The PDK used here is ASAP7 with modified .lib files: the timing, capacitance and power values were changed, while the .lef, .gds and wire RC files are unchanged. All results below are for the modified .lib, and differ from what the original PDK gives.

$ cat src/rtl/bus_xfer_unit.sv
// bus_xfer_unit: common-bus transfer engine moving one register or memory source onto the bus
// and into any set of destination registers and/or memory. Optional load op: `define BUS_XFER_OP_EN.
module bus_xfer_unit #(
  parameter int DW      = 16,
  parameter int AW      = 8,
  parameter int NREG    = 6,
  parameter int MEM_LAT = 1,
  parameter int SW      = $clog2(NREG + 1)
) (
  input  logic               clk,
  input  logic               rst,
  input  logic               cmd_valid,
  output logic               cmd_ready,
  input  logic [SW-1:0]      cmd_src,
  input  logic [NREG-1:0]    cmd_dst,
  input  logic               cmd_memwr,
  input  logic [AW-1:0]      cmd_addr,
`ifdef BUS_XFER_OP_EN
  input  logic [1:0]         cmd_op,
`endif
  output logic [AW-1:0]      mem_addr,
  output logic               mem_rd,
  output logic               mem_wr,
  output logic [DW-1:0]      mem_wdata,
  input  logic [DW-1:0]      mem_rdata,
  output logic [DW-1:0]      bus,
  output logic [NREG*DW-1:0] regs,
  output logic               done,
  output logic               err
);

  // state | meaning
  // IDLE  | waiting for a command, cmd_ready high
  // RD    | memory read strobe issued at captured address
  // WAIT  | counting down remaining memory read latency
  // EXEC  | source on bus, destinations load at end of cycle
  typedef enum logic [1:0] {IDLE, RD, WAIT, EXEC} state_t;

  localparam logic [SW-1:0] SRC_MEM   = SW'(NREG);
  localparam logic [2:0]    WAIT_LOAD = 3'((MEM_LAT > 1) ? (MEM_LAT - 2) : 0);

  state_t          state_q, state_d;
  logic [SW-1:0]   src_q;
  logic [NREG-1:0] dst_q;
  logic            memwr_q;
  logic [AW-1:0]   addr_q;
  logic [2:0]      cnt_q;
  logic            err_q;
  logic [DW-1:0]   reg_q [NREG];
  logic            accept;
  logic            reject;
  logic [DW-1:0]   src_val;
  logic [DW-1:0]   load_val;
`ifdef BUS_XFER_OP_EN
  logic [1:0]      op_q;
`endif

  assign cmd_ready = (state_q == IDLE) && !rst;
  assign accept    = cmd_valid && cmd_ready;
  assign err       = err_q && !rst;

  always_comb begin
    reject = (cmd_src > SRC_MEM) || ((cmd_src == SRC_MEM) && cmd_memwr);
`ifdef BUS_XFER_OP_EN
    if (cmd_op == 2'b11) reject = 1'b1;
`endif
  end

  // Rejected commands never reach EXEC, so src_q is always a register or the memory port here.
  always_comb begin
    src_val = mem_rdata;
    for (int i = 0; i < NREG; i++) begin
      if (src_q == SW'(i)) src_val = reg_q[i];
    end
  end

  always_comb begin
    load_val = src_val;
`ifdef BUS_XFER_OP_EN
    case (op_q)
      2'b01:   load_val = src_val + DW'(1);
      2'b10:   load_val = '0;
      default: load_val = src_val;
    endcase
`endif
  end

  always_comb begin
    state_d   = state_q;
    bus       = '0;
    mem_rd    = 1'b0;
    mem_wr    = 1'b0;
    mem_wdata = '0;
    mem_addr  = '0;
    done      = 1'b0;
    case (state_q)
      IDLE: begin
        if (accept && !reject) state_d = (cmd_src == SRC_MEM) ? RD : EXEC;
      end
      RD: begin
        mem_rd   = 1'b1;
        mem_addr = addr_q;
        state_d  = (MEM_LAT == 1) ? EXEC : WAIT;
      end
      WAIT: begin
        if (cnt_q == 3'd0) state_d = EXEC;
      end
      EXEC: begin
        bus       = src_val;
        done      = 1'b1;
        mem_wr    = memwr_q;
        mem_wdata = src_val;
        mem_addr  = addr_q;
        state_d   = IDLE;
      end
      default: state_d = IDLE;
    endcase
    // Reset aborts in the same cycle: no strobes, no done.
    if (rst) begin
      state_d   = IDLE;
      bus       = '0;
      mem_rd    = 1'b0;
      mem_wr    = 1'b0;
      mem_wdata = '0;
      mem_addr  = '0;
      done      = 1'b0;
    end
  end

  always_ff @(posedge clk) begin
    if (rst) begin
      state_q <= IDLE;
      src_q   <= '0;
      dst_q   <= '0;
      memwr_q <= 1'b0;
      addr_q  <= '0;
      cnt_q   <= '0;
      err_q   <= 1'b0;
`ifdef BUS_XFER_OP_EN
      op_q    <= 2'b00;
`endif
      for (int i = 0; i < NREG; i++) reg_q[i] <= '0;
    end else begin
      state_q <= state_d;
      err_q   <= accept && reject;
      if (accept) begin
        src_q   <= cmd_src;
        dst_q   <= cmd_dst;
        memwr_q <= cmd_memwr;
        addr_q  <= cmd_addr;
`ifdef BUS_XFER_OP_EN
        op_q    <= cmd_op;
`endif
      end
      if (state_q == RD) cnt_q <= WAIT_LOAD;
      else if ((state_q == WAIT) && (cnt_q != 3'd0)) cnt_q <= cnt_q - 3'd1;
      if (state_q == EXEC) begin
        for (int i = 0; i < NREG; i++) begin
          if (dst_q[i]) reg_q[i] <= load_val;
        end
      end
    end
  end

  for (genvar g = 0; g < NREG; g++) begin : g_regs
    assign regs[g*DW +: DW] = reg_q[g];
  end

endmodule

$ cat config.mk
export PLATFORM = asap7
export DESIGN_NAME = bus_xfer_unit
export DESIGN_NICKNAME = d
export VERILOG_FILES = /design/src/rtl/bus_xfer_unit.sv
export SDC_FILE = /design/constraint.sdc
export NUM_CORES = 1
export LEC_CHECK = 0
export ABC_AREA = 1
export BUFFER_PORTS_ARGS = -buffer_cell BUFx2_ASAP7_75t_R
export CORE_ASPECT_RATIO = 0.9
export CORE_MARGIN = 2.5
export CORE_UTILIZATION = 51
export CORNER = TC
export CTS_BUF_LIST = BUFx4_ASAP7_75t_R
export DETAILED_ROUTE_END_ITERATION = 6
export PLACE_DENSITY = 0.77
export SLEW_MARGIN = 30
export SYNTH_ARGS = -nofsm -noshare
export SYNTH_HDL_FRONTEND = slang
export SYNTH_SLANG_ARGS = --single-unit
export TC_NLDM_LIB_FILES = /design/modified/asap7sc7p5t_AO_RVT_TT_nldm_211120.lib /design/modified/asap7sc7p5t_INVBUF_RVT_TT_nldm_220122.lib /design/modified/asap7sc7p5t_OA_RVT_TT_nldm_211120.lib /design/modified/asap7sc7p5t_SIMPLE_RVT_TT_nldm_211120.lib /design/modified/asap7sc7p5t_SEQ_RVT_TT_nldm_220123.lib
$ cat constraint.sdc
# times in ps, capacitances in fF
create_clock -name clk -period 290 [get_ports clk]
set_input_delay 58 -clock clk [delete_from_list [all_inputs] [get_ports clk]]
set_output_delay 58 -clock clk [all_outputs]
set_load 10 [all_outputs]
$ cat asap7_excerpts/config.mk
# Some lines of asap7/config.mk
# A value set with ?= is a default, which the design's own settings replace.
export DONT_USE_CELLS          = *x1p*_ASAP7* *xp*_ASAP7*
export DONT_USE_CELLS          += SDF* ICG*
export IO_PLACER_H             ?= M4
export IO_PLACER_V             ?= M5
export MIN_ROUTING_LAYER       ?= M2
export MIN_CLK_ROUTING_LAYER   ?= M4
export MAX_ROUTING_LAYER       ?= M7
$ cat asap7_excerpts/tech.lef
# Some lines of asap7/lef/asap7_tech_1x_201209.lef
LAYER M1
  TYPE ROUTING ;
  DIRECTION VERTICAL ;
  PITCH 0.036 ;
  WIDTH 0.018 ;
END M1
LAYER M2
  TYPE ROUTING ;
  DIRECTION HORIZONTAL ;
  WIDTH 0.018 ;
  PITCH 0.045 0.036 ;
END M2
LAYER M3
  TYPE ROUTING ;
  DIRECTION VERTICAL ;
  PITCH 0.036 ;
  WIDTH 0.018 ;
END M3
LAYER M4
  TYPE ROUTING ;
  DIRECTION HORIZONTAL ;
  PITCH 0.048 ;
  WIDTH 0.024 ;
END M4
LAYER M5
  TYPE ROUTING ;
  DIRECTION VERTICAL ;
  PITCH 0.048 ;
  WIDTH 0.024 ;
END M5
LAYER M6
  TYPE ROUTING ;
  DIRECTION HORIZONTAL ;
  PITCH 0.064 ;
  WIDTH 0.032 ;
END M6
LAYER M7
  TYPE ROUTING ;
  DIRECTION VERTICAL ;
  PITCH 0.064 ;
  WIDTH 0.032 ;
  TYPE ROUTING ;
  DIRECTION VERTICAL ;
END M7
# Some lines of asap7/lef/asap7sc7p5t_28_R_1x_220121a.lef
SITE asap7sc7p5t
  CLASS CORE ;
  SIZE 0.054 BY 0.270 ;
END asap7sc7p5t
$ cat asap7_excerpts/setRC.tcl
# Some lines of asap7/setRC.tcl
# kohm/um and fF/um, for estimates until the routed wires are extracted.
set_layer_rc -layer M2 -resistance 4.62311E-02 -capacitance 1.84542E-01
set_layer_rc -layer M3 -resistance 3.63251E-02 -capacitance 1.53955E-01
set_layer_rc -layer M4 -resistance 2.03083E-02 -capacitance 1.89434E-01
set_layer_rc -layer M5 -resistance 1.93005E-02 -capacitance 1.71593E-01
set_layer_rc -layer M6 -resistance 1.18619E-02 -capacitance 1.76146E-01
set_layer_rc -layer M7 -resistance 1.25311E-02 -capacitance 1.47030E-01
set_wire_rc -signal -resistance 3.23151E-02 -capacitance 1.73323E-01
set_wire_rc -clock -resistance 5.13971E-02 -capacitance 1.44549E-01
$ cat asap7_excerpts/modified/cells.lib
/* Modified .lib (not the original ASAP7 values) */
/* An excerpt, not the whole library; the values are the modified ones that the flow read. Cells:
   for some kinds of gate, the type with the most instances after synthesis of run 1. It also covers
   part of the worst setup path after layout of run 1. Some of that path's arcs have their delay
   table, with only the index points near the path's slews and loads. The other tables are samples,
   cut to their first index points. All files have the units and conditions of the first. Everything
   else is left out. */
/* /design/modified/asap7sc7p5t_AO_RVT_TT_nldm_211120.lib (modified) */
library (asap7sc7p5t_AO_RVT_TT_nldm_211120) {
  delay_model : table_lookup;
  capacitive_load_unit (1,ff);
  leakage_power_unit : "1pW";
  time_unit : "1ps";
  voltage_unit : "1V";
  nom_voltage : 0.7;
  lu_table_template (delay_template_7x7_x1) {
    variable_1 : input_net_transition;
    variable_2 : total_output_net_capacitance;
  }
  cell (AOI21x1_ASAP7_75t_R) {
    area : 0.11664;
    leakage_power () {
      value : 168.855;
    }
    pin (Y) {
      direction : output;
      function : "(!A1 * !B) + (!A2 * !B)";
      max_capacitance : 23.04;
      timing () {
        related_pin : "A1";
        timing_sense : negative_unate;
        timing_type : combinational;
        cell_rise (delay_template_7x7_x1) {
          index_1 ("5, 10");
          index_2 ("1.44, 2.88");
          values ( \
            "11.6998, 16.9434", \
            "12.8576, 18.1538" \
          );
        }
      }
    }
    pin (A1) {
      direction : input;
      capacitance : 1.13477;
    }
    pin (A2) {
      direction : input;
      capacitance : 0.982555;
    }
    pin (B) {
      direction : input;
      capacitance : 1.15706;
    }
  }
}
/* /design/modified/asap7sc7p5t_INVBUF_RVT_TT_nldm_220122.lib (modified) */
library (asap7sc7p5t_INVBUF_RVT_TT_nldm_211120) {
  lu_table_template (delay_template_7x7_x1) {
    variable_1 : input_net_transition;
    variable_2 : total_output_net_capacitance;
  }
  cell (BUFx2_ASAP7_75t_R) {
    area : 0.0729;
    leakage_power () {
      value : 271.488;
    }
    pin (Y) {
      direction : output;
      function : "A";
      max_capacitance : 92.16;
    }
    pin (A) {
      direction : input;
      capacitance : 0.635792;
    }
  }
  cell (BUFx6f_ASAP7_75t_R) {
    area : 0.1458;
    pin (Y) {
      direction : output;
      function : "A";
      max_capacitance : 184.32;
      timing () {
        related_pin : "A";
        timing_sense : positive_unate;
        timing_type : combinational;
        cell_fall (delay_template_7x7_x1) {
          index_1 ("10, 20, 40, 80");
          index_2 ("5.76, 11.52, 23.04");
          values ( \
            "18.5407, 22.0443, 28.2953", \
            "21.8354, 25.3394, 31.5755", \
            "27.5301, 31.1559, 37.4432", \
            "35.4454, 39.2225, 45.6726" \
          );
        }
      }
    }
    pin (A) {
      direction : input;
      capacitance : 1.43142;
    }
  }
  cell (INVx1_ASAP7_75t_R) {
    area : 0.04374;
    leakage_power () {
      value : 87.9931;
    }
    pin (Y) {
      direction : output;
      function : "!A";
      max_capacitance : 46.08;
    }
    pin (A) {
      direction : input;
      capacitance : 0.700519;
    }
  }
  cell (INVx3_ASAP7_75t_R) {
    area : 0.0729;
    pin (Y) {
      direction : output;
      function : "!A";
      max_capacitance : 92.16;
      timing () {
        related_pin : "A";
        timing_sense : negative_unate;
        timing_type : combinational;
        cell_rise (delay_template_7x7_x1) {
          index_1 ("20, 40, 80");
          index_2 ("1.44, 2.88, 5.76");
          values ( \
            "6.43265, 8.32471, 11.28", \
            "8.56093, 11.2744, 15.3149", \
            "11.4936, 15.2439, 20.7965" \
          );
        }
      }
    }
    pin (A) {
      direction : input;
      capacitance : 1.99655;
    }
  }
}
/* /design/modified/asap7sc7p5t_OA_RVT_TT_nldm_211120.lib (modified) */
library (asap7sc7p5t_OA_RVT_TT_nldm_211120) {
  lu_table_template (delay_template_7x7_x1) {
    variable_1 : input_net_transition;
    variable_2 : total_output_net_capacitance;
  }
  power_lut_template (power_template_7x7_x1) {
    variable_1 : input_transition_time;
    variable_2 : total_output_net_capacitance;
  }
  cell (OAI21x1_ASAP7_75t_R) {
    area : 0.11664;
    leakage_power () {
      value : 303.984;
    }
    pin (Y) {
      direction : output;
      function : "(!A1 * !A2) + (!B)";
      max_capacitance : 46.08;
      timing () {
        related_pin : "A2";
        timing_sense : negative_unate;
        timing_type : combinational;
        cell_fall (delay_template_7x7_x1) {
          index_1 ("20, 40");
          index_2 ("1.44, 2.88");
          values ( \
            "11.4734, 15.1745", \
            "14.3955, 18.6792" \
          );
        }
      }
      internal_power () {
        related_pin : "B";
        when : "(!A1 * A2)";
        rise_power (power_template_7x7_x1) {
          index_1 ("5, 10, 20");
          index_2 ("0.72, 1.44, 2.88");
          values ( \
            "0.319615, 0.323048, 0.328564", \
            "0.310305, 0.316522, 0.318782", \
            "0.30626, 0.308077, 0.315244" \
          );
        }
      }
    }
    pin (A1) {
      direction : input;
      capacitance : 1.6241;
    }
    pin (A2) {
      direction : input;
      capacitance : 1.39065;
    }
    pin (B) {
      direction : input;
      capacitance : 1.82601;
    }
  }
}
/* /design/modified/asap7sc7p5t_SIMPLE_RVT_TT_nldm_211120.lib (modified) */
library (asap7sc7p5t_SIMPLE_RVT_TT_nldm_211120) {
  lu_table_template (delay_template_7x7_x1) {
    variable_1 : input_net_transition;
    variable_2 : total_output_net_capacitance;
  }
  power_lut_template (power_template_7x7_x1) {
    variable_1 : input_transition_time;
    variable_2 : total_output_net_capacitance;
  }
  cell (AND3x1_ASAP7_75t_R) {
    area : 0.08748;
    leakage_power () {
      value : 250.892;
    }
    pin (Y) {
      direction : output;
      function : "(A * B * C)";
      max_capacitance : 46.08;
      timing () {
        related_pin : "A";
        timing_sense : positive_unate;
        timing_type : combinational;
        cell_rise (delay_template_7x7_x1) {
          index_1 ("5, 10");
          index_2 ("0.72, 1.44");
          values ( \
            "22.5603, 26.4562", \
            "23.895, 27.8396" \
          );
        }
      }
    }
    pin (A) {
      direction : input;
      capacitance : 0.583857;
    }
    pin (B) {
      direction : input;
      capacitance : 0.547485;
    }
    pin (C) {
      direction : input;
      capacitance : 0.546767;
    }
  }
  cell (NAND2x2_ASAP7_75t_R) {
    area : 0.1458;
    leakage_power () {
      value : 290.129;
    }
    pin (Y) {
      direction : output;
      function : "(!A) + (!B)";
      max_capacitance : 92.16;
      timing () {
        related_pin : "A";
        timing_sense : negative_unate;
        timing_type : combinational;
        cell_rise (delay_template_7x7_x1) {
          index_1 ("5, 10, 20");
          index_2 ("1.44, 2.88, 5.76");
          values ( \
            "11.9573, 15.4792, 22.109", \
            "13.9217, 17.3956, 24.2324", \
            "18.1495, 21.6804, 28.4616" \
          );
        }
      }
      internal_power () {
        related_pin : "B";
        rise_power (power_template_7x7_x1) {
          index_1 ("5, 10, 20");
          index_2 ("1.44, 2.88, 5.76");
          values ( \
            "0.357935, 0.371668, 0.386101", \
            "0.343691, 0.356422, 0.367266", \
            "0.328875, 0.337778, 0.349539" \
          );
        }
      }
    }
    pin (A) {
      direction : input;
      capacitance : 2.65243;
    }
    pin (B) {
      direction : input;
      capacitance : 2.81454;
    }
  }
  cell (NOR2x1_ASAP7_75t_R) {
    area : 0.08748;
    leakage_power () {
      value : 106.682;
    }
    pin (Y) {
      direction : output;
      function : "(!A * !B)";
      max_capacitance : 46.08;
    }
    pin (A) {
      direction : input;
      capacitance : 1.35184;
    }
    pin (B) {
      direction : input;
      capacitance : 1.37319;
    }
  }
  cell (NOR2x2_ASAP7_75t_R) {
    area : 0.1458;
    pin (Y) {
      direction : output;
      function : "(!A * !B)";
      max_capacitance : 92.16;
      timing () {
        related_pin : "B";
        timing_sense : negative_unate;
        timing_type : combinational;
        cell_fall (delay_template_7x7_x1) {
          index_1 ("20, 40, 80");
          index_2 ("1.44, 2.88, 5.76");
          values ( \
            "10.0332, 12.7033, 17.0141", \
            "13.1054, 16.7803, 22.3914", \
            "17.3028, 22.2227, 29.9912" \
          );
        }
      }
    }
    pin (A) {
      direction : input;
      capacitance : 2.60657;
    }
    pin (B) {
      direction : input;
      capacitance : 2.76862;
    }
  }
  cell (OR4x1_ASAP7_75t_R) {
    area : 0.10206;
    leakage_power () {
      value : 165.218;
    }
    pin (Y) {
      direction : output;
      function : "(A) + (B) + (C) + (D)";
      max_capacitance : 46.08;
      timing () {
        related_pin : "A";
        timing_sense : positive_unate;
        timing_type : combinational;
        cell_rise (delay_template_7x7_x1) {
          index_1 ("5, 10, 20");
          index_2 ("0.72, 1.44, 2.88");
          values ( \
            "16.0608, 19.709, 26.6384", \
            "18.0778, 21.7087, 28.6445", \
            "21.5465, 25.1796, 32.1244" \
          );
        }
      }
    }
    pin (A) {
      direction : input;
      capacitance : 0.81676;
    }
    pin (B) {
      direction : input;
      capacitance : 0.756041;
    }
    pin (C) {
      direction : input;
      capacitance : 0.750454;
    }
    pin (D) {
      direction : input;
      capacitance : 0.777108;
    }
  }
  cell (XOR2x2_ASAP7_75t_R) {
    area : 0.16038;
    leakage_power () {
      value : 291.94;
    }
    pin (Y) {
      direction : output;
      function : "(A * !B) + (!A * B)";
      max_capacitance : 92.16;
      timing () {
        related_pin : "A";
        timing_sense : positive_unate;
        timing_type : combinational;
        when : "!B";
        cell_rise (delay_template_7x7_x1) {
          index_1 ("5, 10, 20");
          index_2 ("1.44, 2.88, 5.76");
          values ( \
            "17.246, 20.1708, 25.1835", \
            "18.1491, 21.072, 26.0846", \
            "19.8237, 22.7329, 27.7281" \
          );
        }
      }
    }
    pin (A) {
      direction : input;
      capacitance : 1.39046;
    }
    pin (B) {
      direction : input;
      capacitance : 1.46777;
    }
  }
}
/* /design/modified/asap7sc7p5t_SEQ_RVT_TT_nldm_220123.lib (modified) */
library (asap7sc7p5t_SEQ_RVT_TT_nldm_220123) {
  lu_table_template (delay_template_7x7) {
    variable_1 : input_net_transition;
    variable_2 : total_output_net_capacitance;
  }
  power_lut_template (passive_power_template_7x1) {
    variable_1 : input_transition_time;
  }
  cell (DFFHQNx1_ASAP7_75t_R) {
    area : 0.2916;
    leakage_power () {
      value : 542.179;
    }
    pin (QN) {
      direction : output;
      function : "IQN";
      max_capacitance : 46.08;
    }
    pin (CLK) {
      direction : input;
      capacitance : 0.574431;
      internal_power () {
        when : "(!D * !QN)";
        fall_power (passive_power_template_7x1) {
          index_1 ("5, 10");
          values ( \
            "0.482023, 0.47914" \
          );
        }
      }
    }
    pin (D) {
      direction : input;
      capacitance : 0.676175;
    }
    ff (IQN,IQNN) {
      clocked_on : "CLK";
      next_state : "!D";
    }
  }
  cell (DFFHQNx2_ASAP7_75t_R) {
    area : 0.30618;
    pin (QN) {
      direction : output;
      function : "IQN";
      max_capacitance : 92.16;
      timing () {
        related_pin : "CLK";
        timing_sense : non_unate;
        timing_type : rising_edge;
        cell_fall (delay_template_7x7) {
          index_1 ("20, 40, 80");
          index_2 ("1.44, 2.88, 5.76, 11.52");
          values ( \
            "44.6545, 48.9973, 55.7604, 65.6457", \
            "48.7337, 53.0716, 59.8375, 69.7249", \
            "54.3569, 58.6988, 65.4652, 75.3559" \
          );
        }
      }
    }
    pin (CLK) {
      direction : input;
      capacitance : 0.574579;
    }
    pin (D) {
      direction : input;
      capacitance : 0.676425;
    }
    ff (IQN,IQNN) {
      clocked_on : "CLK";
      next_state : "!D";
    }
  }
}
# results with the modified .lib
# Word-level counts from Yosys, hierarchy flattened
# Memory sizes are Yosys's and may differ from the RTL's.
# Index checks and enable logic that the tools add are counted.
word_totals:
  in_bits: 37
  regBits: 24
  mem_bits_ro: 0
  latchBits: 0
  mem_bits_rw: 96
  memories: 1
  out_inout_bits: 141
mem_list:
  columns: ["name", "depth", "word_bits", "read_ports", "rd_ports_with_merged_regs", "wr", "line", "text"]
  rows:
  - ["reg_q", 6, 16, 6, 0, 6, "49", "logic [DW-1:0] reg_q [NREG];"]
op_classes:
  n_div: 0
  n_mux: 52
  n_mul: 0
  magnitude_cmp: 1
  bitwise: 6
  add_sub_neg: 1
  shift: 0
  eq_ne: 11
  reduce_logical: 17
op_table:
  columns: ["op", "n"]
  rows:
  - ["$mux 16", 14]
  - ["$mux 1", 32]
  - ["$mux 8", 2]
  - ["$eq 3x3->1 const B", 3]
  - ["$pmux 2 s4", 1]
  - ["$logic_and 1x1->1", 7]
  - ["$eq 3x2->1 const B", 2]
  - ["$logic_not 3->1", 2]
  - ["$mux 2", 3]
  - ["$or 1x1->1", 6]
  - ["$eq 2x2->1 const B", 2]
  - ["$reduce_or 2->1", 2]
  - ["$eq 3x1->1 const B", 1]
  - ["$gt 3x3->1 const B", 1]
  - ["$reduce_bool 3->1", 1]
  - ["$sub 3x1->3 const B", 1]
  - ["$eq 2x1->1 const B", 1]
  - ["$logic_not 1->1", 2]
  - ["$logic_not 2->1", 1]
  - ["$ne 2x1->1 const B", 1]
  - ["$ne 2x2->1 const B", 1]
  - ["$reduce_and 2->1", 1]
  - ["$logic_or 1x1->1", 1]

# Longest topological paths before layout
# Gate-level depths: netlist of run 1.
logic_depth:
  ltp_word: 9
  ltp_mapped: 11
  ltp_nobuf: 9

# Worst setup path before layout of run 1
# No wires, ideal clock.
synth_path:
  kind: "register -> output"
  from: "reg src_q[0]"
  to: "out mem_wdata[10]"
  required_time_ps: 232.0
  path_stages_with_launch: 11
  t_arrival_ps: 341.1
  path_slack_ps: -109.1
  path_buffers: 2
  cell_sequence: "DFFHQNx1 > INVx2 > NOR2x1 > BUFx2 > AOI21x1 > OAI21x1 > AOI21x1 > OAI21x1 > AOI21x1 > NOR2x1 > BUFx2"
synth_via:
  elab_chain_len: 9
  elab_cells_between_ends: 14
synth_lines:
  columns: ["element", "line", "text"]
  rows:
  - ["start, declared", "43", "logic [SW-1:0] src_q;"]
  - ["start signal, assigned", "147", "src_q <= cmd_src;"]
  - ["$logic_not 3->1", "73", "if (src_q == SW'(i)) src_val = reg_q[i];"]
  - ["$mux 16 (5 in series)", "73", null]
  - ["$mux 16 *", "73", null]
  - ["$mux 16 * (2 in series)", null, null]
  - ["end, declared", "24", "output logic [DW-1:0] mem_wdata,"]
# Every way passes the cells marked *; elsewhere a longest branch is shown, timed or not.

# Final worst setup path of run 1
layout_path:
  from: "reg src_q[0]"
  to: "out bus[1]"
layout_via:
  elab_chain_len: 9
  elab_cells_between_ends: 14
layout_lines:
  columns: ["element", "line", "text"]
  rows:
  - ["$logic_not 3->1", "73", null]
  - ["$mux 16 (5 in series)", "73", null]
  - ["$mux 16 *", "73", null]
  - ["$mux 16 *", "96", "case (state_q)"]
  - ["$mux 16 *", "119", "if (rst) begin"]
  - ["end, declared", "26", "output logic [DW-1:0] bus,"]
# Marks and branches as above.

# Use of the excerpt's cells after synthesis of run 1
synth_cells_by_type:
  columns: ["lib_cell", "n", "total_area_um2"]
  rows:
  - ["INVx1", 153, 6.692]
  - ["OAI21x1", 128, 14.930]
  - ["DFFHQNx1", 120, 34.992]
  - ["NAND2x2", 66, 9.623]
  - ["NOR2x1", 59, 5.161]
  - ["AOI21x1", 50, 5.832]
  - ["BUFx2", 45, 3.280]
  - ["AND3x1", 36, 3.149]
  - ["XOR2x2", 1, 0.160]
  - ["OR4x1", 1, 0.102]
  - ["INVx3", 1, 0.073]
  - ["other types (14)", 155, 16.650]
  - ["total", 815, 100.646]

# Cell delays on the worst setup path of the routed design of run 1
# With extracted wires. A load is pins plus wire; the timer also models wire resistance, so a delay can differ from the table's value at that load.
layout_launch:
  kind: "register -> output"
  launch_clk_at_ps: 71.9
layout_arcs:
  columns: ["lib_cell", "arc", "edge_in_out", "wire_delay_in_ps", "in_slew_ps", "fanout", "load_cap_fF", "cell_delay_ps"]
  rows:
  - ["DFFHQNx2", "CLK to QN", "rise to fall", 0.0, 22.2, 4, 4.27, 52.4]
  - ["INVx3", "A to Y", "fall to rise", 0.6, 26.8, 2, 2.21, 8.2]
  - ["AND3x1", "A to Y", "rise to rise", 0.1, 9.3, 1, 1.39, 27.3]
  - ["INVx2", "A to Y", "rise to fall", 0.1, 19.3, 6, 8.77, 14.5]
  - ["BUFx6f", "A to Y", "fall to fall", 0.2, 22.9, 7, 11.91, 25.6]
  - ["NOR2x1", "B to Y", "fall to rise", 1.7, 18.9, 1, 0.76, 10.4]
  - ["INVx1", "A to Y", "rise to fall", 0.0, 11.9, 1, 1.19, 6.5]
  - ["AOI21x1", "A1 to Y", "fall to rise", 0.0, 7.4, 1, 2.41, 15.6]
  - ["OAI21x1", "A2 to Y", "rise to fall", 0.6, 27.3, 1, 1.91, 13.7]
  - ["AOI21x1", "A2 to Y", "fall to rise", 0.4, 16.7, 2, 4.57, 25.8]
  - ["NOR2x2", "B to Y", "rise to fall", 1.1, 43.8, 2, 3.11, 17.6]
  - ["BUFx6f", "A to Y", "fall to fall", 0.2, 18.6, 1, 10.54, 23.5]
layout_path_end:
  t_arrival_ps: 319.6
  required_time_ps: 232.0
  path_slack_ps: -87.6

# results with the modified .lib
==> results of run 1 <==
flip-flops by register name, indices dropped and copies added (netlist names):
register and count:
err_q 1, memwr_q 1, addr_q 8, src_q 3, cnt_q 3, state_q 2
reg_q 96, dst_q 6
power breakdown:
| group | switching (mW) | internal [mW] |
|---|---|---|
| Combinational | 0.437 | 0.210 |
| Clock | 0.217 | 0.152 |
| Sequential | 0.00863 | 0.429 |
| Total | 0.662 | 0.792 |
kinds of logic after synthesis:
logic type | synth area share, %
buffers and inverters | 14.1
XOR/XNOR | 0.159
flip-flops | 34.8
AO/OA/AOI/OAI | 26.9
AND/OR/NAND/NOR | 24.1
final timing paths:
check | to | depth (start not counted)
max | bus[1] | 11
min | addr_q[1] | 2
max reg2reg | reg_q[1][2] | 11
min reg2reg | cnt_q[2] | 1
cell type report:
cell class              instances  area share, %
clock buffers                  21           1.72
clock inverters                11          0.634
inverters                     158           5.75
multi-input cells             474           42.9
flip-flops and latches        120           28.2
well taps                      96           2.25
repair buffers                250           18.6
repair_timing:
item                                    CTS  global route
gates cloned                              2             1
hold endpoints to repair                  0             0
resized for setup                        97            20
endpoints found under the setup margin   34            34
setup buffers                             4             7
pin swaps                                27            16
hold buffers                              0             0
metal layers:
layer	GRT usage [%]	wire, um	up-vias
M1	-	-	2968
M2	18.2	948	3995
M3	15.3	1140	436
M4	5.31	356	115
M5	3.20	132	0
M6	0	0	0
M7	0	0	-
Yosys cell counts, drive strengths merged:
library cell | instances | area (um2)
INV | 158 | 7.00
OAI21 | 128 | 14.9
DFFHQN | 120 | 35.0
NAND2 | 104 | 12.9
BUF | 64 | 7.16
NOR2 | 59 | 5.16
AO21 | 50 | 4.37
AOI21 | 50 | 5.83
AND3 | 37 | 3.25
OA21 | 17 | 1.74
AND4 | 16 | 1.63
AND2 | 7 | 0.962
AO22 | 1 | 0.131
NOR3 | 1 | 0.160
OA211 | 1 | 0.117
OR4 | 1 | 0.102
XOR2 | 1 | 0.160
stage by stage:
| step | cells | setup slack, ps | cell area, um2 | hold WS (ps) |
|---|---|---|---|---|
| 2_1_floorplan | 815 | -68.3 | 104 | 42.7 |
| 3_3_place_gp | 1084 | -13.3 | 117 | 44.0 |
| 5_1_grt | 1130 | -99.3 | 124 | 1.33 |
| 3_5_place_dp | 1084 | -13.4 | 117 | 44.3 |
| 6_report | 1130 | -87.6 | 124 | 7.25 |
| 4_1_cts | 1122 | -86.9 | 123 | 3.54 |
==> results.txt, run 1 <==
The multi-input combinational cells in the finished layout cover a total of 53.3 um2. The H-tree was split into 4 levels. The slowest library cell on the worst path is DFFHQNx2. Once routing completed, OpenROAD measured the worst setup slack at -87.6 ps. The smallest clock period supported by the final layout is computed as 378 ps.

The final-stage net count came out at 1058. In this run the tool buffered the top-level ports with 177 buffer cells. The setup skew after layout came out at 5.63 ps. In this run the deepest clock path goes through 2 buffers. The critical path goes through INVx3 -> AND3x1 -> INVx2 -> BUFx6f -> NOR2x1 -> INVx1 -> AOI21x1 -> OAI21x1 -> AOI21x1 -> NOR2x2 -> BUFx6f. The reported max-cap violation count is 0.

The power per standard cell area came out at 11700 mW/mm2. The endpoint kind of the worst setup timing path is an output pin. The final antenna diode count came out at 0. The sum of negative setup slack came out at -2629 ps. The number of setup violations in the final report is 32.

The floorplan has 48 rows. Leaving out fill and tap cells, the most frequent cells in the layout are INVx1, BUFx2, OAI21x1. The horizontal extent of the die is 19.8 um. The maximum clock rate is 2650 MHz.

Relative to the synthesized area, the layout overhead comes to 23.5%. The largest vdd supply drop is 3.65 mV. The number of pins exceeding their max-slew limit in the final report came out at 0.

The clock network latency to the later pin of the worst-skew pair is 73 ps. On the worst path, the slowest cell contributes a delay of 52 ps. Setup repair after global routing could not meet its margin everywhere.

Counting the buffers created by CTS gives 17. The routability congestion estimate from global placement came out at 0.575. Leaving out fill and tap cells, the most frequent cell in the layout is INVx1. The worst min-delay path category is input port to flop. The largest fanout on the critical path is 7. The aggregate global-route resource usage came out at 8.52%. The first TritonRoute pass finished after 3 iterations. The final reports fail on setup timing.

Tracing the worst setup path back leads to its startpoint at src_q[0]. The combined flip-flop and latch cell area is 35.0 um2. The wire length per cell after detailed routing is 2.28 um. The analysis attributes to cell leakage a power of 273 nW.

The via count of the first global-routing pass came out at 6926. The slack of the worst reg-to-reg path is 8 ps. The total via count in the routed design is 7514.

The fill cell instance count of the final layout came out at 1043. In this run, distinct cell masters in the synthesized netlist total 25. The fraction of layout cells with a size suffix above 1 came out at 40.1%. The die covers 363 um2. The total congestion overflow is 0.

The global-route wire length before repair is 3860 um. Counting every instance in the synthesized netlist gives 815. The total count of hold-check failures in the final report is 0. The flip-flop and latch count after synthesis came out at 120. The y dimension of the die is 18.3 um. The data arrival time of the critical path came out at 320 ps. The detailed router's first-iteration violation count is 108. The critical path's top delay family is buffers and inverters. At the pin with the least slew margin, the transition time is 119 ps. The critical path data required time is 232 ps.

The DRC violation count after routing came out at 0. The critical path in this run is classified as flop to output pin. The worst slew margin relative to its limit came out at 62.9%. The number of nets in the synthesized netlist is 852. The final total power is 1.45 mW. Clock tree synthesis found a total of 120 sinks. The antenna violation net count after detailed routing came out at 0. The average footprint of a synthesized cell came out at 0.123 um2.

In this run the critical register-to-register path is launched from src_q[0]. TritonCTS built the clock tree. Dividing the final minimum period by the clock period gives 130%. The estimated wirelength of the detail-placed design is 2060 um. The run finished, with violations left. The CTS clock-pin slew for the worst setup and hold paths is 22 ps.

The cell area that synthesis handed to floorplanning was 101 um2. STA classifies the critical path startpoint as a flop. The total core area came out at 191 um2. The pin count of the biggest net entering global routing is 37.

The total length of routed wires is 2580 um. The cell sitting at the root of the clock tree is a BUFx4. The startpoint identified for the worst hold timing path is cmd_addr[1].

Sequential cells were found to cover 34.8% of the synthesized design area. After detailed routing, the number of vias per cell comes to 6.65. The boundary pin count came out at 178. The count of synthesis-stage warnings from yosys came out at 1. Once the floorplan was initialized, standard cells occupied 52.7% of the core. The total buffers and inverters traversed by the critical path came out at 5.

The post-route core utilization came out at 65.0%.
(Power assumes the default switching activity.)
==> run 2: changes to the inputs <==
==> constraint.sdc (replaced) <==
# times in ps, capacitances in fF
create_clock -name clk -period 290 [get_ports clk]
set_input_delay 29 -clock clk [delete_from_list [all_inputs] [get_ports clk]]
set_output_delay 29 -clock clk [all_outputs]
set_load 10 [all_outputs]
# results with the modified .lib
==> results.txt, run 2 (synthesized netlist as in run 1, its figures left out) <==
The run finished, with violations left. The final reports fail on setup timing. Entering global routing, the biggest net connects 29 pins.

For this run, global-route usage on M2 was measured as 19.2%. The most flop-heavy register is reg_q. The actual slew at the worst max-slew pin came out at 129 ps. The boundary pin count is 178.

The tightest min-delay check is of the input port to flop type. After detailed routing, the average wire length per cell comes to 2.24 um. The core region is 191 um2.

The slowest library cell on the worst path is DFFHQNx1. The number of setup violations in the final report came out at 32. The total buffers and inverters traversed by the critical path came out at 3. The largest vdd supply drop is 4.14 mV.

The critical path data required time is 261 ps. The final-stage net count came out at 1081. The global routing usage on M4 came out at 4.96%. The initial core utilization is 52.7%. Buffers placed on the I/O ports in this run total 177. The total via count in the routed design came out at 7655.

The routability congestion estimate from global placement came out at 0.576. The critical path's top delay family is buffers and inverters. The total length of routed wires came out at 2590 um.

The origin of the critical flop-to-flop path is src_q[0]. The total count of hold-check failures in the final report came out at 0. The full die area came out at 363 um2. Global routing used 14.9% of the available M3 tracks. Setup repair after global routing could not meet its margin everywhere. The aggregate global-route resource usage is 8.56%. Counting the fill cells in the layout gives 1011. The number of placement rows came out at 48. The minimum setup slack in the final design came out at -54.2 ps. The CTS clock-pin slew for the worst setup and hold paths is 24 ps.

The area growth from synthesis to final layout is 23.8%. For this run, the number of standard cells in the final layout without fillers is 1153. The number of placed instances, taps included, is 1067.

In this run the most used layer during global routing was M2. Clock skew on the completed layout was measured at 6.37 ps. The die is 18.3 um tall. The endpoint identified for the worst register-to-register timing path is reg_q[0][7].

CTS saw 120 sinks. CTS built an H-tree with a depth of 4. The antenna violation net count after detailed routing is 0. The worst register-to-register path has a setup slack of 0.08 ps. The via count of the first global-routing pass came out at 6931. The flip-flop count of the largest register, all copies and words added is 96. The worst pin sits at a relative slew slack of 59.8%. The data arrival time of the critical path came out at 315 ps. The final total power came out at 1.44 mW. The clock passes through at most 2 buffers. TritonCTS built the clock tree. The cell count of the worst reg-to-reg path came out at 11.

The reported max-cap violation count came out at 0. Of all nets on the critical path, the largest fanout is 16. The worst min-delay path endpoint is state_q[0]. For the finished layout, the period the worst path requires is 344 ps. After global routing the overflow that remains totals 0. The kind of launch point of the worst setup path is a flop.

The estimated wirelength of the detail-placed design is 2000 um. The detailed router's first-iteration violation count is 81. Timing would allow up to 2910 MHz. The largest registers in the layout are reg_q: 96 flops, addr_q: 8 flops, dst_q: 6 flops. The most common library cell in the layout ignoring fill and taps is BUFx2. Adding up every negative setup slack in the final design gives -1698 ps.

Traced cell by cell, the critical path runs through INVx2 -> AND3x2 -> BUFx10 -> AO21x1 -> OAI21x1 -> AOI21x1 -> NOR2x2 -> BUFx3. The reported leakage power is 268 nW. The number of CTS-inserted buffers came out at 17. In the layout the commonest cells are BUFx2, INVx1, OAI21x1. After detailed routing, the number of remaining DRC violations is 0.

The horizontal extent of the die is 19.8 um. In the finished design, the share of the clock period the worst path needs comes to 119%. The number of vias per cell is 6.64. The fraction of layout cells with a size suffix above 1 came out at 41.2%. The number of pins exceeding their max-slew limit in the final report came out at 0. In this run the clock root is driven by a BUFx4. The global-route wire length before repair is 3900 um. The delay contributed by the slowest stage of the critical path is 51 ps. The power per standard cell area is 11600 mW/mm2.

The worst hold slack across all endpoints is 7.59 ps. The final antenna diode count is 0. The cell depth of the worst hold path is 4. In this run the most critical hold path is launched from rst.

The worst setup path is of the flop to output pin kind. For this run, the detailed router's first-pass iteration total came to 3. The endpoint kind of the worst setup timing path is an output pin. The clock network latency to the later pin of the worst-skew pair is 73 ps.
[run 2: stage by stage]
stage          instance area, um2  worst slack, ps  utilization (%)
6_report                      125            -54.2             65.2
5_1_grt                       125            -69.2             65.2
4_1_cts                       124            -54.8             64.7
3_5_place_dp                  115             10.6             60.2
3_3_place_gp                  115             11.5             60.2
2_1_floorplan                 104            -39.3                -
[run 2: layout make-up]
class / instances / area, um2 / share of cell area (%)
repair buffers: 273 / 23.6 / 18.9
clock buffers: 21 / 2.14 / 1.72
well taps: 96 / 2.80 / 2.25
flip-flops and latches: 120 / 35.0 / 28.1
inverters: 158 / 7.13 / 5.72
multi-input cells: 474 / 53.1 / 42.6
clock inverters: 11 / 0.787 / 0.632
[run 2: how the worst max path moves through the flow]
stage,end,slack [ps],cells after the start,from
2_1_floorplan,mem_wdata[7],-39,11,src_q[0]
3_3_place_gp,bus[12],12,10,src_q[0]
3_5_place_dp,mem_wdata[12],11,10,src_q[0]
4_1_cts,bus[5],-55,11,src_q[0]
5_1_grt,mem_wdata[2],-69,11,src_q[0]
6_report,mem_wdata[10],-54,8,src_q[1]
[run 2: layer usage]
metal	part of all wire, %	wire length, um	vias up
M6	0	0	0
M2	37	950	4000
M7	0	0	-
M5	5.2	135	0
M1	-	-	3014
M4	15	394	115
M3	43	1100	526
[run 2: timing repair]
item / CTS / global route
cloned: 3 / 0
endpoints found under the setup margin: 33 / 33
endpoints found under the hold margin: 21 / 0
hold buffers: 38 / 0
setup buffers: 4 / 9
resized for setup: 86 / 10
pin swaps: 24 / 8
[run 2: report_power, final]
part / total [mW] / switching (mW) / leakage [nW] / internal, mW
logic: 0.634 / 0.431 / 199 / 0.202
registers: 0.438 / 0.00900 / 62.4 / 0.429
clock network: 0.369 / 0.216 / 6.40 / 0.152
[run 2: tightest hold or removal path, stage by stage]
cell and delay, ps:
BUFx2 12, BUFx2 22, BUFx2 19, AOI21x1 8
==> run 3: changes to the inputs <==
--- a/config.mk
+++ b/config.mk
@@ -5,15 +5,15 @@
 export SDC_FILE = /design/constraint.sdc
 export NUM_CORES = 1
 export LEC_CHECK = 0
-export ABC_AREA = 1
 export BUFFER_PORTS_ARGS = -buffer_cell BUFx2_ASAP7_75t_R
+export CAP_MARGIN = 0
 export CORE_ASPECT_RATIO = 0.9
 export CORE_MARGIN = 2.5
 export CORE_UTILIZATION = 51
 export CORNER = TC
 export CTS_BUF_LIST = BUFx4_ASAP7_75t_R
 export DETAILED_ROUTE_END_ITERATION = 6
-export PLACE_DENSITY = 0.77
+export PLACE_DENSITY = 0.81
 export SLEW_MARGIN = 30
 export SYNTH_ARGS = -nofsm -noshare
 export SYNTH_HDL_FRONTEND = slang
# results with the modified .lib
==> results.txt, run 3 <==
The run finished, with violations left. The checks that failed: setup timing. The final antenna diode count is 0. Summed over all layers, the routed wires come to 2820 um. The average footprint of a synthesized cell is 0.122 um2. The part of the total power dissipated in combinational logic came out at 38.0%. The horizontal extent of the die is 19.1 um. After synthesis, the netlist uses 30 different library cells.

Once the floorplan was initialized, standard cells occupied 52.5% of the core. Counting the fill cells in the layout gives 869. The post-synthesis instance area came out at 91.6 um2. Timing analysis after detailed placement gives a worst setup slack of 2.26 ps. The total count of hold-check failures in the final report is 0. CTS placed an instance of BUFx4 at the clock tree root. The boundary pin count is 178. The congestion estimate from routability-driven global placement came to 0.575. The data arrival time of the critical path came out at 325 ps. Across the routed clock network, the largest skew measured is 6.62 ps. The worst min-delay path endpoint is err_q. The core region is 174 um2.

The clock network is responsible for 26.5% of the overall power. The aggregate global-route resource usage is 9.66%. The global-route wire length before repair came out at 4130 um. The worst setup path is launched from a flop. In the synthesized netlist, the cells that appear most often are DFFHQNx1, AO21x1, INVx1. At the later pin of the worst-skew pair, clock insertion delay measures 74 ps. The slowest stage of the critical path belongs to the cell DFFHQNx2. TritonCTS built the clock tree. The share of the clock period used by the worst path after layout is 122%. The cell depth of the worst hold path is 4. In this run, synthesis produced a sequential element count of 120.

The switching power came out at 0.552 mW. The tightest min-delay check is of the input port to flop type. After the first detailed-routing iteration, the DRC count stood at 227. The internal cell power came out at 0.788 mW. The worst register-to-register path begins at src_q[0]. The delay contributed by the slowest stage of the critical path is 52 ps. The full die area came out at 339 um2. In the routed design, unresolved DRC markers number 0.

The signal on the critical path passes through BUFx6f -> INVx3 -> OR3x1 -> BUFx6f -> OAI21x1 -> OR4x1 -> AND3x4 -> BUFx6f. The number of H-tree levels came out at 4. Based on the critical path, the design can be clocked at up to 2830 MHz.

The most used cell along the critical path is BUFx6f. The area share of xor/xnor cells in the synthesized design came out at 0%. CTS saw 120 sinks.

The register with the most flip-flops in the final layout is reg_q. The wire length per cell after detailed routing is 2.56 um. The number of vias per cell is 7.49. Yosys attributes the largest share of cell area to DFFHQNx1, AO21x1, OA21x2.

The most common library cell in the layout ignoring fill and taps is BUFx2. The library cells used most frequently in the layout, excluding fill and tap cells, are BUFx2, DFFHQNx1, AO21x1. In this run the most critical hold path is launched from cmd_valid.

The synthesized netlist cell count came out at 752. The register with the most flip-flops in the layout has 96 of them. The number of iterations in the first detailed-routing pass came out at 4. Setup violations remaining at the end of the flow were counted as 38. The fraction of the mapped netlist area in simple logic gates came out at 18.1%. The library cell with the largest summed area after synthesis is DFFHQNx1. The number of nets in the synthesized netlist is 789. Of all nets on the critical path, the largest fanout is 6. In the final layout, the registers with the most flip-flops are reg_q: 96 flops, addr_q: 8 flops, dst_q: 6 flops. After synthesis, the largest family of logic cells by area is compound AO/OA/AOI/OAI gates. The critical path data required time came out at 261 ps.

The die is 17.7 um tall. The part of the Yosys area used for sequential elements is 38.2%. The reported max-cap violation count is 0. After Yosys synthesis, full adders, half adders and majority gates account for 0% of the synthesized area. By startpoint and endpoint, the worst setup path is classified as flop to output pin. The net count of the finished layout is 1034. The estimated wirelength of the detail-placed design is 1950 um. The number of CTS-inserted buffers came out at 17.

In this run the tightest slew margin relative to its limit is 65.9%. The synthesized design devotes to its leading area cell type 38.2% of total area. In the post-synthesis netlist, the cell with the most instances is DFFHQNx1.

The slack of the worst reg-to-reg path came out at -4 ps. The number of port buffers is 177. The net switching fraction of the power came out at 41.2%. The detailed router placed 8242 vias in this run. The reported leakage power is 276 nW. After global routing the overflow that remains totals 0. The number of placement rows is 46. The post-layout minimum cycle time came out at 354 ps. The actual slew at the worst max-slew pin came out at 109 ps. The count of synthesis-stage warnings from yosys came out at 1. In this run the deepest clock path goes through 2 buffers. Once detail routing completed, the nets flagged for antenna violations numbered 0. Among all flip-flop cells after synthesis, the most frequent one is DFFHQNx1.

The async set-reset flop share out of synthesis came out at 0%. The power per standard cell area came out at 11300 mW/mm2. The worst-case IR drop observed on VDD is 3.99 mV. The area growth from synthesis to final layout is 29.5%.

The via count of the first global-routing pass was 7244. The endpoint kind of the worst setup timing path is an output pin. The cell count of the worst reg-to-reg path is 9. The fraction of layout cells with a size suffix above 1 came out at 49.7%.

In this run the critical register-to-register path is captured at reg_q[4][12]. The minimum setup slack in the final design is -63.6 ps. Entering global routing, the biggest net connects 57 pins.

The compound-gate portion of the synthesized area is 31.9%. Of the total power, registers draw 35.5%. Setup repair after global routing could not meet its margin everywhere. The number of pins exceeding their max-slew limit in the final report is 0. The CTS clock-pin slew for the worst setup and hold paths came out at 23 ps. The sum of negative setup slack is -1864 ps.
-- run 3: changes by cell type in the layout (fill, tap and decap cells not counted), moves of 28 or more --
cell     before  now
OA21x2       17   84
AO32x1        0   28
NAND2x2      66    1
AO21x1       50  108
AOI21x1      50    0
OAI21x1     128   27
INVx1       148  104
AND2x2        1   36
-- run 3: layer usage --
metal / GRT usage [%] / routed length, um
M2: 20.9 / 919
M3: 18.8 / 1320
M4: 4.76 / 472
M5: 2.61 / 107
M6: 0 / 0
M7: 0 / 0
-- run 3: area by class of cell --
cell class | instances | area, um2 | share of cell area, %
sequential | 120 | 35.0 | 29.5
tap | 92 | 2.68 | 2.26
clock buffer | 18 | 1.84 | 1.55
inverter | 109 | 4.86 | 4.09
timing repair buffer | 295 | 26.2 | 22.1
clock inverter | 13 | 0.904 | 0.762
multi-input combinational | 454 | 47.1 | 39.7
-- run 3: cells by family after synthesis --
family	count (synthesis)
buffers and inverters	178
DFF	120
and+or+nand+nor	175
AOI/OAI and AO/OA	279
-- run 3: critical path: cells and delay by family, from the launching register on --
kind	cells	cell delay [ps]
AO/OA/AOI/OAI	1	12
buffers and inverters	4	78
flip-flops	1	52
AND/OR/NAND/NOR	3	105
-- run 3: power groups by stage --
stage | Combinational (mW) | Sequential (mW) | Clock [mW]
2_1_floorplan | 0.352 | 0.490 | 0
3_3_place_gp | 0.440 | 0.492 | 0
3_5_place_dp | 0.440 | 0.493 | 0
4_1_cts | 0.494 | 0.475 | 0.354
5_1_grt | 0.525 | 0.477 | 0.370
6_report | 0.510 | 0.476 | 0.355
-- run 3: repair_timing --
action / CTS / global route
pin swaps: 34 / 14
setup buffers: 17 / 7
hold endpoints to repair: 19 / 1
hold buffers: 38 / 1
cloned: 4 / 0
setup endpoints to repair: 41 / 34
resized for setup: 117 / 3
-- run 3: how the worst max path moves through the flow --
stage                     slack, ps       endpoint  cells past startpoint     start
after floorplan                 0.4   mem_wdata[7]                      6  src_q[0]
after global placement            5         bus[7]                      6  src_q[0]
after CTS                       -64        bus[10]                      8  src_q[0]
after global routing            -75  mem_wdata[15]                      8  src_q[0]
final                           -64  mem_wdata[15]                      8  src_q[0]
after detailed placement          2         bus[7]                      6  src_q[0]
-- run 3: per-stage QoR --
step | utilization (%) | instance area (um2) | power (mW) | instances | hold slack (ps)
after detailed placement | 61.5 | 107 | 0.933 | 1003 | 53.0
after CTS | 67.6 | 118 | 1.32 | 1093 | 0.470
final | 68.0 | 119 | 1.34 | 1101 | 6.92
after floorplan | - | 93.7 | 0.841 | 752 | 34.3
after global routing | 68.0 | 119 | 1.37 | 1101 | 3.24
after global placement | 61.5 | 107 | 0.932 | 1003 | 52.6
